<file path="src/rtl/lpc_io_dispatch_pkg.sv">
// Shared encodings for the LPC I/O dispatcher: FSM state codes and the float-bus value.
package lpc_io_dispatch_pkg;
  localparam int NUM_TGT = 4;

  localparam logic [2:0] LPC_DSP_ST_IDLE    = 3'd0;
  localparam logic [2:0] LPC_DSP_ST_RD_ACC  = 3'd1;
  localparam logic [2:0] LPC_DSP_ST_RD_HOLD = 3'd2;
  localparam logic [2:0] LPC_DSP_ST_WR_ACC  = 3'd3;
  localparam logic [2:0] LPC_DSP_ST_WR_HOLD = 3'd4;

  localparam logic [7:0] LPC_FLOAT_DATA = 8'hFF;
endpackage

</file>
<file path="src/rtl/lpc_win_decode.sv">
// Combinational priority base/mask window matcher; lowest-index matching window wins.
module lpc_win_decode
  import lpc_io_dispatch_pkg::*;
#(
  parameter logic [63:0] TGT_BASE = 64'h0000_0000_0080_0000,
  parameter logic [63:0] TGT_MASK = 64'h0000_0000_FFFF_FFFF
) (
  input  logic [15:0] addr,
  output logic [3:0]  sel,
  output logic        hit
);
  always_comb begin
    sel = '0;
    hit = 1'b0;
    // Walk from the highest index down so the lowest matching window is written last.
    for (int n = NUM_TGT - 1; n >= 0; n--) begin
      if ((addr & TGT_MASK[16*n +: 16]) == (TGT_BASE[16*n +: 16] & TGT_MASK[16*n +: 16])) begin
        sel    = '0;
        sel[n] = 1'b1;
        hit    = 1'b1;
      end
    end
  end
endmodule

</file>
<file path="src/rtl/lpc_io_dispatch.sv">
// LPC I/O transaction dispatcher: decodes host I/O cycles onto four select/ack targets.
// Optional target-ack timeout enabled by defining LPC_DISPATCH_TIMEOUT_EN.
module lpc_io_dispatch
  import lpc_io_dispatch_pkg::*;
#(
  parameter logic [63:0] TGT_BASE    = 64'h0000_0000_0080_0000,
  parameter logic [63:0] TGT_MASK    = 64'h0000_0000_FFFF_FFFF,
  parameter int unsigned TIMEOUT_CYC = 255
) (
  input  logic        clk_i,
  input  logic        rst_i,
  input  logic [15:0] lpc_addr_i,
  input  logic [7:0]  lpc_wdata_i,
  input  logic        lpc_data_wr_i,
  output logic        lpc_wr_done_o,
  input  logic        lpc_data_req_i,
  output logic        lpc_data_rd_o,
  output logic [7:0]  lpc_rdata_o,
  output logic [3:0]  tgt_sel_o,
  output logic        tgt_we_o,
  output logic [15:0] tgt_addr_o,
  output logic [7:0]  tgt_wdata_o,
  input  logic [31:0] tgt_rdata_i,
  input  logic [3:0]  tgt_ack_i,
  output logic        err_o
);
  if (TIMEOUT_CYC < 1 || TIMEOUT_CYC > 255) begin : g_bad_timeout
    $error("TIMEOUT_CYC must be in 1..255");
  end

  logic [2:0] state;
  logic       req_q, wr_q;
  logic       wr_edge, rd_edge;
  logic [3:0] dec_sel;
  logic       dec_hit;
  logic       ack_sel;
  logic       expire;
  logic [7:0] rdata_sel;

  lpc_win_decode #(.TGT_BASE(TGT_BASE), .TGT_MASK(TGT_MASK)) u_dec (
    .addr (lpc_addr_i),
    .sel  (dec_sel),
    .hit  (dec_hit)
  );

  assign wr_edge = lpc_data_wr_i & ~wr_q;
  assign rd_edge = lpc_data_req_i & ~req_q;
  assign ack_sel = |(tgt_ack_i & tgt_sel_o);

  always_comb begin
    rdata_sel = '0;
    for (int n = 0; n < NUM_TGT; n++) begin
      if (tgt_sel_o[n]) rdata_sel = rdata_sel | tgt_rdata_i[8*n +: 8];
    end
  end

`ifdef LPC_DISPATCH_TIMEOUT_EN
  logic [7:0] to_cnt;
  logic       err_q;

  assign expire = (to_cnt == 8'(TIMEOUT_CYC - 1));
  assign err_o  = err_q;

  // Counter idles at zero outside the ACC states, so it is already clear on entry.
  always_ff @(posedge clk_i) begin
    if (rst_i)
      to_cnt <= '0;
    else if (state == LPC_DSP_ST_RD_ACC || state == LPC_DSP_ST_WR_ACC)
      to_cnt <= to_cnt + 8'd1;
    else
      to_cnt <= '0;
  end
`else
  assign expire = 1'b0;
  assign err_o  = 1'b0;
`endif

  always_ff @(posedge clk_i) begin
    // Edge history tracks the inputs through reset so a level held across reset is not an edge.
    req_q <= lpc_data_req_i;
    wr_q  <= lpc_data_wr_i;
    if (rst_i) begin
      state         <= LPC_DSP_ST_IDLE;
      tgt_sel_o     <= '0;
      tgt_we_o      <= 1'b0;
      tgt_addr_o    <= '0;
      tgt_wdata_o   <= '0;
      lpc_rdata_o   <= LPC_FLOAT_DATA;
      lpc_data_rd_o <= 1'b0;
      lpc_wr_done_o <= 1'b0;
`ifdef LPC_DISPATCH_TIMEOUT_EN
      err_q         <= 1'b0;
`endif
    end else begin
      case (state)
        LPC_DSP_ST_IDLE: begin
          if (wr_edge || rd_edge) begin
            tgt_addr_o  <= lpc_addr_i;
            tgt_wdata_o <= lpc_wdata_i;
            tgt_sel_o   <= dec_sel;
            tgt_we_o    <= wr_edge & dec_hit;
            if (dec_hit) begin
              state <= wr_edge ? LPC_DSP_ST_WR_ACC : LPC_DSP_ST_RD_ACC;
            end else if (wr_edge) begin
              state         <= LPC_DSP_ST_WR_HOLD;
              lpc_wr_done_o <= 1'b1;
            end else begin
              state         <= LPC_DSP_ST_RD_HOLD;
              lpc_rdata_o   <= LPC_FLOAT_DATA;
              lpc_data_rd_o <= 1'b1;
            end
          end
        end
        LPC_DSP_ST_RD_ACC, LPC_DSP_ST_WR_ACC: begin
          // A real ack on the expiry cycle takes precedence over the timeout.
          if (ack_sel || expire) begin
            tgt_sel_o <= '0;
            tgt_we_o  <= 1'b0;
            if (state == LPC_DSP_ST_RD_ACC) begin
              state         <= LPC_DSP_ST_RD_HOLD;
              lpc_rdata_o   <= ack_sel ? rdata_sel : LPC_FLOAT_DATA;
              lpc_data_rd_o <= 1'b1;
            end else begin
              state         <= LPC_DSP_ST_WR_HOLD;
              lpc_wr_done_o <= 1'b1;
            end
`ifdef LPC_DISPATCH_TIMEOUT_EN
            if (!ack_sel) err_q <= 1'b1;
`endif
          end
        end
        LPC_DSP_ST_RD_HOLD: begin
          if (!lpc_data_req_i) begin
            state         <= LPC_DSP_ST_IDLE;
            lpc_data_rd_o <= 1'b0;
          end
        end
        LPC_DSP_ST_WR_HOLD: begin
          if (!lpc_data_wr_i) begin
            state         <= LPC_DSP_ST_IDLE;
            lpc_wr_done_o <= 1'b0;
          end
        end
        default: state <= LPC_DSP_ST_IDLE;
      endcase
    end
  end
endmodule
</file>
<file path="config.mk">
export PLATFORM = ihp-sg13g2
export DESIGN_NAME = lpc_io_dispatch
export DESIGN_NICKNAME = d
export VERILOG_FILES = /design/src/rtl/lpc_io_dispatch_pkg.sv /design/src/rtl/lpc_win_decode.sv /design/src/rtl/lpc_io_dispatch.sv
export SDC_FILE = /design/constraint.sdc
export NUM_CORES = 1
export LEC_CHECK = 0
export BUFFER_PORTS_ARGS = -buffer_cell sg13g2_buf_2
export CAP_MARGIN = 5
export CORE_MARGIN = 20
export CORE_UTILIZATION = 45
export CTS_BUF_LIST = sg13g2_buf_4 sg13g2_buf_8
export DETAILED_ROUTE_END_ITERATION = 10
export PLACE_DENSITY = 0.8
export SETUP_SLACK_MARGIN = 0.3
export SYNTH_ARGS = -nofsm -noshare
export SYNTH_HDL_FRONTEND = slang
export SYNTH_SLANG_ARGS = --single-unit
</file>
<file path="constraint.sdc">
create_clock -name clk_i -period 1.1 [get_ports clk_i]
set_clock_uncertainty 0.1 [all_clocks]
set_input_delay 0.11 -clock clk_i [delete_from_list [all_inputs] [get_ports clk_i]]
set_output_delay 0.11 -clock clk_i [all_outputs]
set_load 0.03 [all_outputs]
</file>
==> run_results.csv, run 1 <==
group,metric,value,unit
status,outcome,"finished clean",
finish,seqCellArea,2120,um^2
sta,max-slew-margin-rel,0.890,
sta,layout_worst_path_cycle_share,0.996,
critical_path,reg2reg_depth,6,
yosys,yosysTopAreaCellShare,0.555,
yosys,mean_cell_area_of_the_mapped_netlist,16.2,um^2
global_route,use_metal2,0.217,
finish,post_route_cells_drive_above_1_share,0.484,
floorplan,die_outline_area,17400,um^2
sta,grt_setup_unrepaired,"true",
cts,clock_tree_from_tritoncts,"done",
global_route,sum_of_overflow_across_all_layers_after_global_routing,0,
placed_design,detailed_place_hpwl,7390,um
finish,final-instance-count-excl-fill,438,
finish,areaGrowthSynthToFinish,68.9,%
run,max-cap-violations,0,
finish,antenna-diode-count,0,
yosys,netlist_area,3800,um^2
critical_path,worstPathArrival,1.08,ns
critical_path,setup.worst_path.class,"reg -> reg",
routing,total_detailed_routing_wirelength,12400,um
power,p_leak,159,nW
placed_design,globalplace.congestion,0.604,
sta,timing.fmax,0.913,GHz
sta,final-max-slew-violation-count,0,
min_path,timing.hold.worst_endpoint,"lpc_data_rd_o$_SDFFE_PP0P_",
yosys,synth.cells.most_frequent,"sg13g2_nand2_1, sg13g2_dfrbpq_1, sg13g2_a21oi_1",
floorplan,io_pins,104,
global_route,grt_busiest_layer,"Metal2",
critical_path,crit_path_start,"state[0]$_SDFFE_PP0P_",
yosys,yosys_most_used_dff,"sg13g2_dfrbpq_1",
sta,final_period_minus_worst_setup_slack,1.10,ns
critical_path,r2r-start,"state[0]$_SDFFE_PP0P_",
routing,drtPass1Iterations,4,
yosys,synthesis.instances,234,
global_route,maximum_number_of_pins_on_one_net_before_global_route_repair,9,
yosys,netlist.top_cell.by_area,"sg13g2_dfrbpq_1",
yosys,synth.lib_cells_used.distinct,27,
critical_path,timing.reg2reg.setup_slack,0.004,ns
sta,final_hold_viol_count,0,
yosys,synth_seq_area_share,0.555,
floorplan,row_count,23,
global_route,antenna_found_initial,0,
yosys,post-synth-top-count-cell,"sg13g2_nand2_1",
placed_design,place_ws,-0.0119,ns
min_path,hold_path.class,"in -> reg",
floorplan,floorplan.tapcells,0,
critical_path,critical_path.max_fanout,7,
cts,clockBufferDepth,2,
yosys,number_of_synthesized_register_bits,43,
sta,report.final.setup_viol,0,
yosys,ys_top_cells_by_area,"sg13g2_dfrbpq_1, sg13g2_nand2_1, sg13g2_a21oi_1, sg13g2_a22oi_1, sg13g2_nor3_1",
finish,final_stage_net_count,497,
sta,finalWorstSetupSlack,0.00449,ns
sta,setup_tns,0,ns
min_path,hold_crit_start,"lpc_data_req_i",
critical_path,crit_path_start_kind,"flip-flop",
routing,drtIter0Drc,173,
floorplan,start_util,0.476,
placed_design,port_buffers,92,
routing,final_antenna_net_count,0,
power,ir_drop,6.34,mV
global_route,global_route.usage.metal3,0.127,
min_path,worstHoldPathCells,3,
cts,worst_skew_pair.late_latency,0.22,ns
routing,route.detailed.drc,0,
sta,fanout_violations,0,
global_route,grt.total_usage,0.0844,
critical_path,r2r_end,"tgt_addr_o[11]$_SDFFE_PP0P_",
critical_path,timing.critical_path.to_type,"flip-flop",
floorplan,placeableCoreArea,7970,um^2
floorplan,die_w,132,um
critical_path,worst_ep_required_time,1.08,ns
power,power.density,578,nW/um^2
finish,combined_area_of_the_multi_input_logic_cells,1860,um^2
cts,htree_levels,3,
cts,cts.sink_count,43,
sta,tightestPinTransition,0.275,ns
routing,routedWlPerCell,28.3,um
routing,route.detailed.vias_per_inst,5.56,
yosys,yosys_warnings,1,
placed_design,placed_cells_incl_taps,380,
cts,cts_root_buffer,"sg13g2_buf_4",
global_route,grt_pass1_wl,16400,um
floorplan,die-height,132,um
global_route,grt_pass1_vias,2408,
finish,final.fill_count,295,
cts,cts.reportedPaths.clkPinSlew,0.05,ns
cts,numCtsBuffers,9,
routing,route.vias.total,2436,
global_route,grt.metal4_usage,0.00594,
==> worst max-delay path, stage by stage, from the launching register on <==
cell	delay (ns)
sg13g2_dfrbpq_2	0.20
sg13g2_or3_1	0.16
sg13g2_a21oi_2	0.10
sg13g2_buf_8	0.11
sg13g2_buf_8	0.08
sg13g2_nand2_1	0.09
sg13g2_a21oi_1	0.11
==> per-stage QoR <==
| step | area [um^2] | power, W | hold WS, ns | utilization |
|---|---|---|---|---|
| 2_1_floorplan | 4350 | 0.00261 | 0.0422 | - |
| 3_3_place_gp | 5090 | 0.00275 | 0.122 | 0.639 |
| 3_5_place_dp | 5090 | 0.00276 | 0.123 | 0.639 |
| 5_1_grt | 6410 | 0.00382 | 0.0556 | 0.805 |
| 4_1_cts | 6050 | 0.00356 | 0.0245 | 0.759 |
| 6_report | 6410 | 0.00371 | 0.0362 | 0.805 |
==> registers in the layout (all words and copies together) (netlist names) <==
register,flops
tgt_addr_o,16
lpc_rdata_o,8
tgt_wdata_o,8
state,3
tgt_sel_o,3
lpc_data_rd_o,1
lpc_wr_done_o,1
req_q,1
tgt_we_o,1
wr_q,1
==> worst max-delay path by stage <==
stage                                  end  slack [ns]
3_3_place_gp   tgt_wdata_o[7]$_SDFFE_PP0P_       0.009
2_1_floorplan   lpc_data_rd_o$_SDFFE_PP0P_       -0.07
5_1_grt        tgt_addr_o[11]$_SDFFE_PP0P_       -0.05
4_1_cts          tgt_sel_o[0]$_SDFFE_PP0P_        0.06
6_report       tgt_addr_o[11]$_SDFFE_PP0P_       0.004
3_5_place_dp   tgt_wdata_o[0]$_SDFFE_PP0P_       -0.01
==> cell usage in the layout (no fill, tap or decap), types with 6 or more instances in the layout <==
cell type / synthesis / final
sg13g2_a21oi_2: 1 / 28
sg13g2_buf_2: 2 / 93
sg13g2_buf_4: 3 / 16
sg13g2_nand2_1: 60 / 22
sg13g2_nor3_2: 0 / 9
sg13g2_nand3_1: 8 / 8
sg13g2_dfrbpq_1: 43 / 36
sg13g2_dlygate4sd3_1: 0 / 27
sg13g2_inv_1: 4 / 10
sg13g2_tiehi: 1 / 43
sg13g2_a21oi_1: 37 / 10
sg13g2_buf_1: 11 / 22
sg13g2_buf_8: 2 / 12
sg13g2_nor2_1: 10 / 10
sg13g2_a22oi_1: 9 / 9
sg13g2_dfrbpq_2: 0 / 7
sg13g2_nand2_2: 0 / 38
sg13g2_a21o_1: 7 / 6
==> power by group <==
group | total, W | switching [W] | internal [W]
registers | 0.00224 | 0.0000435 | 0.00220
clock network | 0.000695 | 0.000375 | 0.000320
logic | 0.000773 | 0.000418 | 0.000355
total | 0.00371 | 0.000836 | 0.00287
==> kinds of logic after synthesis <==
logic type / share of synthesized area
simple gates: 0.230
other cells: 0.00382
compound gates: 0.152
flops: 0.555
xor+xnor: 0.00382
buf+inv: 0.0554
==> what timing repair did <==
| action | CTS | global route |
|---|---|---|
| gates cloned | 0 | 0 |
| endpoints found under the setup margin | 43 | 47 |
| hold buffers | 27 | 0 |
| pin swaps | 15 | 25 |
| resized for setup | 50 | 51 |
| setup buffers | 10 | 5 |
| endpoints found under the hold margin | 26 | 0 |
==> cell type report <==
cell class                 instances  area share
clock buffer                       9      0.0204
timing repair buffer             163       0.299
sequential                        43       0.330
multi-input combinational        167       0.289
clock inverter                     7     0.00594
inverter                           4     0.00368
tie                               45      0.0509
==> metal layers <==
metal | vias to the layer above | part of all wire | routed length [um]
Metal1 | 1187 | - | -
Metal2 | 1147 | 0.54 | 6640
Metal3 | 102 | 0.41 | 5040
Metal4 | 0 | 0.057 | 707
Metal5 | - | 0 | 0
(Power assumes the default switching activity.)
==> run 2: changes to the inputs <==
CORE_UTILIZATION = 55   (was 45)
MAX_ROUTING_LAYER = Metal4   (was unset)
PLACE_DENSITY = 0.89   (was 0.8)
SYNTH_HIERARCHICAL = 1   (was unset)
clock period = 1.3 ns   (was 1.1 ns; I/O delays follow)
==> run 2 against run 1 <==
The run now fails in 5_1_grt. Synthesized area increased by 10%. Synthesized cell count increased by 9.8%.
==> run_results.csv, run 2 <==
group,metric,value,unit
yosys,yosysTopAreaCellShare,0.514,
floorplan,row_count,22,
cts,cts.sink_count,44,
status,stage_where_the_flow_stopped,"5_1_grt",
floorplan,die_w,127,um
yosys,netlist.top_cell.by_area,"sg13g2_dfrbpq_1",
placed_design,detailed_place_hpwl,8760,um
yosys,netlist_area,4190,um^2
sta,last_worst_endpoint_in_the_global_route_repair_timing,"lpc_rdata_o[4]$_SDFFE_PP1P_/D",
cts,htree_levels,3,
cts,clockBufferDepth,2,
placed_design,globalplace.congestion,0.659,
yosys,ys_top_cells_by_area,"sg13g2_dfrbpq_1, sg13g2_nand2_1, sg13g2_a21oi_1, sg13g2_a22oi_1, sg13g2_nand4_1",
cts,cts_root_buffer,"sg13g2_buf_4",
global_route,maximum_number_of_pins_on_one_net_before_global_route_repair,9,
status,outcome,"stopped before the end",
yosys,synth.lib_cells_used.distinct,33,
cts,numCtsBuffers,9,
floorplan,io_pins,104,
yosys,synth_seq_area_share,0.514,
yosys,mean_cell_area_of_the_mapped_netlist,16.3,um^2
yosys,synth.cells.most_frequent,"sg13g2_nand2_1, sg13g2_dfrbpq_1, sg13g2_a21oi_1",
floorplan,die-height,127,um
placed_design,port_buffers,102,
status,error,"[ERROR DPL-0038] Utilization greater than 100%, impossible to legalize",
placed_design,place_ws,-0.0512,ns
sta,timing.repair.worst_endpoint_type,"register data pin",
yosys,post-synth-top-count-cell,"sg13g2_nand2_1",
yosys,yosys_most_used_dff,"sg13g2_dfrbpq_1",
floorplan,start_util,0.580,
yosys,yosys_warnings,4,
yosys,number_of_synthesized_register_bits,44,
yosys,synthesis.instances,257,
-- run 2: cell count changes after synthesis, sizes merged, moves of 5 or more --
| cell | previous run | this run |
|---|---|---|
| a22oi | 9 | 19 |
| nand4 | 1 | 11 |
| nand2 | 60 | 51 |
| nor3 | 10 | 3 |
| nand2b | 5 | 10 |
| or2 | 4 | 9 |
-- run 2: through the flow --
step	std cells	area (um^2)
floorplan	300	4570
global placement	420	5520
detailed placement	420	5520
CTS	490	6730
-- run 2: repair_timing --
item	in CTS
hold buffers	27
setup endpoints to repair	43
resized for setup	64
setup buffers	27
pin swaps	31
cloned	0
hold endpoints to repair	28
-- run 2: logic make-up after synthesis --
group | count (synthesis) | share of synthesized area
other | 4 | 0.00693
and+or+nand+nor | 112 | 0.242
AOI/OAI and AO/OA | 72 | 0.177
buffers and inverters | 24 | 0.0563
DFF | 44 | 0.514
xor gates and xnor gates | 1 | 0.00346
==> run 3: changes to the inputs <==
CORE_UTILIZATION = 40   (was 55)
CTS_BUF_LIST = unset   (was sg13g2_buf_4 sg13g2_buf_8)
MAX_ROUTING_LAYER = unset   (was Metal4)
PLACE_DENSITY = unset   (was 0.89)
PLACE_DENSITY_LB_ADDON = 0.15   (was unset)
SETUP_SLACK_MARGIN = unset   (was 0.3)
==> run 3 against run 2 <==
The flow now finishes without violations. Synthesized area unchanged. Synthesized cell count is the same.
==> run_results.csv, run 3 <==
group,metric,value,unit
routing,drtPass1Iterations,4,
placed_design,detailed_place_hpwl,8490,um
floorplan,row_count,26,
finish,areaGrowthSynthToFinish,48.6,%
cts,cts.reportedPaths.clkPinSlew,0.05,ns
cts,clock_tree_from_tritoncts,"done",
critical_path,timing.critical_path.max_delay_family,"compound AO/OA/AOI/OAI gates",
cts,cts.sink_count,44,
global_route,grt.total_usage,0.0738,
finish,largest_register_ffs,16,
finish,antenna-diode-count,0,
floorplan,placeableCoreArea,10000,um^2
run,max-cap-violations,0,
critical_path,worstPathArrival,1.27,ns
global_route,grt_pass1_vias,2524,
cts,numCtsBuffers,9,
routing,final_antenna_net_count,0,
finish,regMostFlops,"tgt_addr_o",
yosys,post-synth-top-count-cell,"sg13g2_nand2_1",
floorplan,floorplan.tapcells,0,
min_path,worstHoldPathCells,4,
yosys,synth.cells.most_frequent,"sg13g2_nand2_1, sg13g2_dfrbpq_1, sg13g2_a21oi_1",
routing,route.vias.total,2513,
sta,grt_setup_unrepaired,"true",
cts,cts_root_buffer,"sg13g2_buf_4",
critical_path,r2r-start,"state[1]$_SDFFE_PP0P_",
power,p_leak,267,nW
routing,route.detailed.drc,0,
yosys,netlist.top_cell.by_area,"sg13g2_dfrbpq_1",
min_path,hold_path.class,"in -> reg",
yosys,synth.lib_cells_used.distinct,33,
min_path,timing.hold.worst_endpoint,"lpc_wr_done_o$_SDFFE_PP0P_",
critical_path,timing.critical_path.to_type,"flip-flop",
critical_path,critical_path.max_fanout,6,
yosys,synthesis.instances,257,
routing,route.detailed.vias_per_inst,5.35,
sta,final-max-slew-violation-count,0,
yosys,synth_seq_area_share,0.514,
finish,finish.instance_area,6230,um^2
sta,final_hold_viol_count,0,
critical_path,worst_ep_required_time,1.32,ns
critical_path,setup.worst_path.class,"reg -> reg",
sta,report.final.setup_viol,0,
finish,reg_top3,"tgt_addr_o x16, lpc_rdata_o x8, tgt_wdata_o x8",
yosys,ys_top_cells_by_area,"sg13g2_dfrbpq_1, sg13g2_nand2_1, sg13g2_a21oi_1, sg13g2_a22oi_1, sg13g2_nand4_1",
routing,metal3_length,4580,um
sta,final_period_minus_worst_setup_slack,1.26,ns
critical_path,critical-path-slowest-cell,"sg13g2_dfrbpq_2",
global_route,grt_pass1_wl,16400,um
yosys,yosys_most_used_dff,"sg13g2_dfrbpq_1",
routing,route.top_layer_used,"Metal4",
yosys,yosys_warnings,4,
floorplan,die_w,142,um
sta,tightestPinTransition,0.179,ns
sta,layout_worst_path_cycle_share,0.966,
power,ir_drop,5.00,mV
yosys,netlist_area,4190,um^2
yosys,yosysTopAreaCellShare,0.514,
yosys,mean_cell_area_of_the_mapped_netlist,16.3,um^2
global_route,maximum_number_of_pins_on_one_net_before_global_route_repair,9,
floorplan,io_pins,104,
cts,worst_skew_pair.late_latency,0.23,ns
global_route,sum_of_overflow_across_all_layers_after_global_routing,0,
critical_path,crit_path_start_kind,"flip-flop",
cts,htree_levels,3,
power,power.density,631,nW/um^2
placed_design,placedInstanceArea,5560,um^2
critical_path,crit_path_cell_trace,"or2_2 -> a21oi_2 -> a221oi_1 -> buf_2 -> buf_2 -> nand4_1 -> a21o_1",
critical_path,critical-path-max-stage-delay,0.23,ns
sta,fanout_violations,0,
finish,final_stage_net_count,532,
routing,total_detailed_routing_wirelength,11100,um
finish,post_route_cells_drive_above_1_share,0.309,
sta,max-slew-margin-rel,0.929,
routing,drtIter0Drc,190,
status,outcome,"finished clean",
routing,metal4WireLength,645,um
critical_path,reg2reg_depth,7,
critical_path,timing.critical_path.mode_cell,"sg13g2_buf_2",
power,report.power.total,0.00393,W
min_path,hold_crit_start,"rst_i",
sta,timing.fmax,0.796,GHz
yosys,number_of_synthesized_register_bits,44,
placed_design,globalplace.congestion,0.530,
routing,routedWlPerCell,23.6,um
floorplan,die_outline_area,20300,um^2
finish,layout.cells.most_common_list,"sg13g2_buf_2, sg13g2_nand2_1, sg13g2_tiehi",
critical_path,timing.reg2reg.setup_slack,0.04,ns
placed_design,port_buffers,102,
routing,metal2_wire_length,5890,um
cts,clockBufferDepth,2,
global_route,antenna_found_initial,0,
critical_path,r2r_end,"lpc_rdata_o[0]$_SDFFE_PP1P_",
floorplan,start_util,0.419,
floorplan,die-height,142,um
finish,commonest_non_fill_non_tap_cell_in_the_layout,"sg13g2_buf_2",
critical_path,critical_path_buffers_and_inverters,2,
run 3: power by group:
part           total (W)  internal, W  switching [W]
clock network   0.000574     0.000264       0.000310
registers        0.00212      0.00205      0.0000721
logic            0.00124     0.000558       0.000679
run 3: cells by family after synthesis:
| logic type | Yosys count | synth area share |
|---|---|---|
| DFF | 44 | 0.514 |
| buffers and inverters | 24 | 0.0563 |
| xor gates and xnor gates | 1 | 0.00346 |
| AOI/OAI and AO/OA | 72 | 0.177 |
| other | 4 | 0.00693 |
| and+or+nand+nor | 112 | 0.242 |
run 3: how the worst max path moves through the flow:
stage / from / to / depth (start not counted)
final: state[1]$_SDFFE_PP0P_ / lpc_rdata_o[0]$_SDFFE_PP1P_ / 7
after global placement: lpc_data_req_i / tgt_wdata_o[0]$_SDFFE_PP0P_ / 7
after floorplan: tgt_sel_o[2]$_SDFFE_PP0P_ / lpc_rdata_o[0]$_SDFFE_PP1P_ / 8
after global routing: req_q$_DFF_P_ / state[1]$_SDFFE_PP0P_ / 7
after detailed placement: lpc_data_req_i / tgt_wdata_o[0]$_SDFFE_PP0P_ / 7
after CTS: wr_q$_DFF_P_ / lpc_rdata_o[0]$_SDFFE_PP1P_ / 7
run 3: layout make-up:
cell class	count	area [um^2]
clock buffers	9	131
clock inverters	4	21.8
fillers	565	3770
inverters	3	16.3
multi-input cells	185	1780
flip-flops and latches	44	2160
tie cells	47	341
repair buffers	178	1780
run 3: metrics by stage:
step	std cells	worst slack (ns)	util	setup TNS, ns	hold WS [ns]
finish	470	0.0436	0.623	0	0.0660
CTS	463	0.0268	0.614	0	0.0540
global route	470	-0.0370	0.623	-0.110	0.0558
global placement	424	-0.00412	0.556	-0.00965	0.137
floorplan	300	0.00530	-	0	0.0622
detailed placement	424	-0.0141	0.556	-0.0496	0.139
run 3: worst register-to-register path, stage by stage, from the launching register on:
cell,delay (ns)
sg13g2_dfrbpq_2,0.23
sg13g2_or2_2,0.12
sg13g2_a21oi_2,0.06
sg13g2_a221oi_1,0.14
sg13g2_buf_2,0.14
sg13g2_buf_2,0.10
sg13g2_nand4_1,0.13
sg13g2_a21o_1,0.13
run 3: what timing repair did:
action | CTS | global route
endpoints found under the hold margin | 26 | 0
hold buffers | 26 | 0
setup buffers | 0 | 7
cloned | 0 | 0
pin swaps | 0 | 5
gates resized for setup | 3 | 5
setup endpoints to repair | 2 | 24
run 3: routing by layer:
layer	vias up	GRT usage
Metal1	1306	-
Metal2	1107	0.197
Metal3	100	0.109
Metal4	0	0
Metal5	-	0
==> run 4: changes to the inputs <==
ABC_AREA = 1   (was unset)
==> run 4 against run 3 <==
Die area is 4.8% higher. Worst hold slack got worse by 0.056 ns. Setup slack better by 0.013 ns. Sequential share of layout area grew 0.54 points. Global-route usage decreased by 0.56 points. Final area decreased by 1.9%. Sequential cell count is the same. Critical path type is now in -> reg. Largest cell class unchanged. Largest power group unchanged.
==> run_results.csv, run 4 <==
group,metric,value,unit
power,p_leak,314,nW
sta,final-max-slew-violation-count,0,
status,outcome,"finished clean",
finish,regMostFlops,"tgt_addr_o",
placed_design,globalplace.congestion,0.542,
power,power.share.clock,0.109,
sta,final_hold_viol_count,0,
routing,metal2_wire_length,5730,um
cts,cts.reportedPaths.clkPinSlew,0.05,ns
critical_path,timing.critical_path.to_type,"flip-flop",
finish,reg_top3,"tgt_addr_o x16, lpc_rdata_o x8, tgt_wdata_o x8",
finish,combined_area_of_the_multi_input_logic_cells,1860,um^2
power,netSwitchingFraction,0.349,
floorplan,start_util,0.417,
critical_path,crit_path_start_kind,"primary input",
sta,timing.fmax,0.804,GHz
sta,report.final.setup_viol,0,
routing,route.detailed.vias_per_inst,4.93,
cts,clock_tree_from_tritoncts,"done",
min_path,hold_path.class,"in -> reg",
yosys,synth_seq_area_share,0.482,
yosys,synth.cells.most_frequent,"sg13g2_nand2_1, sg13g2_dfrbpq_1, sg13g2_a21oi_1",
finish,layout.cells.most_common_list,"sg13g2_buf_2, sg13g2_nand2_1, sg13g2_tiehi",
placed_design,place_ws,0.126,ns
yosys,yosysTopAreaCellShare,0.482,
finish,largest_register_ffs,16,
cts,cts.sink_count,44,
yosys,synthesis.instances,312,
yosys,post_synth_and_or_nand_nor_area_fraction,0.279,
finish,final.fill_count,642,
floorplan,placeableCoreArea,10700,um^2
finish,final-instance-count-excl-fill,495,
power,seq_power_share,0.482,
power,internal_power,0.00342,W
finish,finish.instance_area,6110,um^2
sta,grt_setup_unrepaired,"true",
sta,finalWorstSetupSlack,0.0567,ns
floorplan,floorplan.tapcells,0,
cts,clockBufferDepth,2,
floorplan,die_w,146,um
routing,drtPass1Iterations,4,
yosys,netlist_area,4470,um^2
cts,numCtsBuffers,9,
placed_design,placedInstanceArea,5710,um^2
yosys,yosys_warnings,4,
global_route,grt_pass1_wl,16300,um
yosys,synthMuxAreaShare,0,
floorplan,row_count,27,
finish,seqCellArea,2160,um^2
global_route,antenna_found_initial,0,
global_route,grt_pass1_vias,2598,
finish,antenna-diode-count,0,
finish,post-route-util,0.570,
yosys,yosys_most_used_dff,"sg13g2_dfrbpq_1",
yosys,mean_cell_area_of_the_mapped_netlist,14.3,um^2
floorplan,io_pins,104,
finish,post_route_cells_drive_above_1_share,0.303,
routing,drtIter0Drc,113,
power,power.switching,0.00184,W
routing,metal4WireLength,71,um
sta,fin_hold_ws,0.0103,ns
routing,routedWlPerCell,21.4,um
power,portion_of_total_power_attributed_to_combinational_logic,0.409,
sta,max-slew-margin-rel,0.917,
routing,route.detailed.drc,0,
routing,metal3_length,4820,um
routing,total_detailed_routing_wirelength,10600,um
sta,fanout_violations,0,
yosys,ys_top_cells_by_area,"sg13g2_dfrbpq_1, sg13g2_nand2_1, sg13g2_a21oi_1, sg13g2_o21ai_1, sg13g2_inv_1",
routing,final_antenna_net_count,0,
cts,worst_skew_pair.late_latency,0.23,ns
sta,layout_worst_path_cycle_share,0.956,
yosys,combinational_family_with_the_most_area_after_synthesis,"simple AND/OR/NAND/NOR gates",
placed_design,detailed_place_hpwl,8600,um
critical_path,critical_path.max_fanout,7,
critical_path,setup.worst_path.class,"in -> reg",
critical_path,worst_ep_required_time,1.31,ns
sta,tightestPinTransition,0.208,ns
finish,final_stage_net_count,557,
finish,areaGrowthSynthToFinish,36.7,%
global_route,sum_of_overflow_across_all_layers_after_global_routing,0,
power,power.density,861,nW/um^2
floorplan,die-height,146,um
yosys,synth_compound_area_frac,0.134,
global_route,maximum_number_of_pins_on_one_net_before_global_route_repair,9,
finish,commonest_non_fill_non_tap_cell_in_the_layout,"sg13g2_buf_2",
yosys,netlist.top_cell.by_area,"sg13g2_dfrbpq_1",
power,ir_drop,11.6,mV
cts,cts_root_buffer,"sg13g2_buf_4",
run,max-cap-violations,0,
cts,htree_levels,3,
placed_design,port_buffers,102,
placed_design,placed_cells_incl_taps,468,
yosys,post-synth-top-count-cell,"sg13g2_nand2_1",
yosys,synth.lib_cells_used.distinct,24,
yosys,number_of_synthesized_register_bits,44,
global_route,grt.total_usage,0.0682,
routing,route.vias.total,2440,
critical_path,worstPathArrival,1.25,ns
yosys,post_synth_xor_area_fraction,0,
sta,final_period_minus_worst_setup_slack,1.24,ns
floorplan,die_outline_area,21200,um^2
[run 4: area by class of cell]
type | instances | area share
flip-flops and latches | 44 | 0.353
multi-input cells | 210 | 0.304
repair buffers | 144 | 0.228
tie cells | 47 | 0.0558
inverters | 37 | 0.0341
clock buffers | 9 | 0.0214
clock inverters | 4 | 0.00356
[run 4: through the flow]
stage / power (W) / setup TNS, ns
3_5_place_dp: 0.00463 / 0
4_1_cts: 0.00523 / 0
2_1_floorplan: 0.00403 / 0
3_3_place_gp: 0.00460 / 0
6_report: 0.00526 / 0
5_1_grt: 0.00560 / -0.00669
[run 4: final timing paths]
kind | start | to | slack [ns] | depth (start not counted)
setup / recovery | lpc_data_req_i | lpc_rdata_o[6]$_SDFFE_PP1P_ | 0.06 | 11
hold / removal | lpc_wdata_i[5] | tgt_wdata_o[5]$_SDFFE_PP0P_ | 0.01 | 3
setup reg to reg | state[0]$_SDFFE_PP0P_ | lpc_rdata_o[3]$_SDFFE_PP1P_ | 0.11 | 7
hold reg to reg | tgt_wdata_o[5]$_SDFFE_PP0P_ | tgt_wdata_o[5]$_SDFFE_PP0P_ | 0.19 | 2
[run 4: cells by family (layout without fill, tap and decap cells)]
group                  Yosys count  in the layout
flip-flops                      44             44
buffers and inverters           54            194
AO/OA/AOI/OAI                   66             66
AND/OR/NAND/NOR                144            144
other                            4             47
[run 4: worst max-delay path: stages]
cell and delay (ns):
sg13g2_dlygate4sd3_1 0.34, sg13g2_buf_2 0.08, sg13g2_inv_1 0.04, sg13g2_nor2_2 0.05, sg13g2_inv_1 0.03, sg13g2_nand2_1 0.06, sg13g2_nor2_2 0.07, sg13g2_nor3_2 0.14
sg13g2_buf_2 0.15, sg13g2_nand3_1 0.10, sg13g2_nand3_1 0.06
[run 4: power by group through the flow]
stage | sequential [W] | clock (W) | combinational, W
2_1_floorplan | 0.00285 | 0 | 0.00118
3_5_place_dp | 0.00256 | 0 | 0.00207
5_1_grt | 0.00257 | 0.000649 | 0.00238
4_1_cts | 0.00254 | 0.000598 | 0.00209
6_report | 0.00253 | 0.000576 | 0.00215
3_3_place_gp | 0.00255 | 0 | 0.00205
[run 4: repair_timing]
action / CTS / global route
setup buffers: 0 / 1
endpoints found under the setup margin: 0 / 28
hold endpoints to repair: 14 / 3
hold buffers: 10 / 3
gates resized for setup: 0 / 7
[run 4: layer usage]
| metal | vias to the layer above | track usage | share of wire |
|---|---|---|---|
| Metal4 | 0 | 0 | 0.0067 |
| Metal2 | 1063 | 0.164 | 0.54 |
| Metal5 | - | 0 | 0 |
| Metal3 | 18 | 0.115 | 0.45 |
| Metal1 | 1359 | - | - |
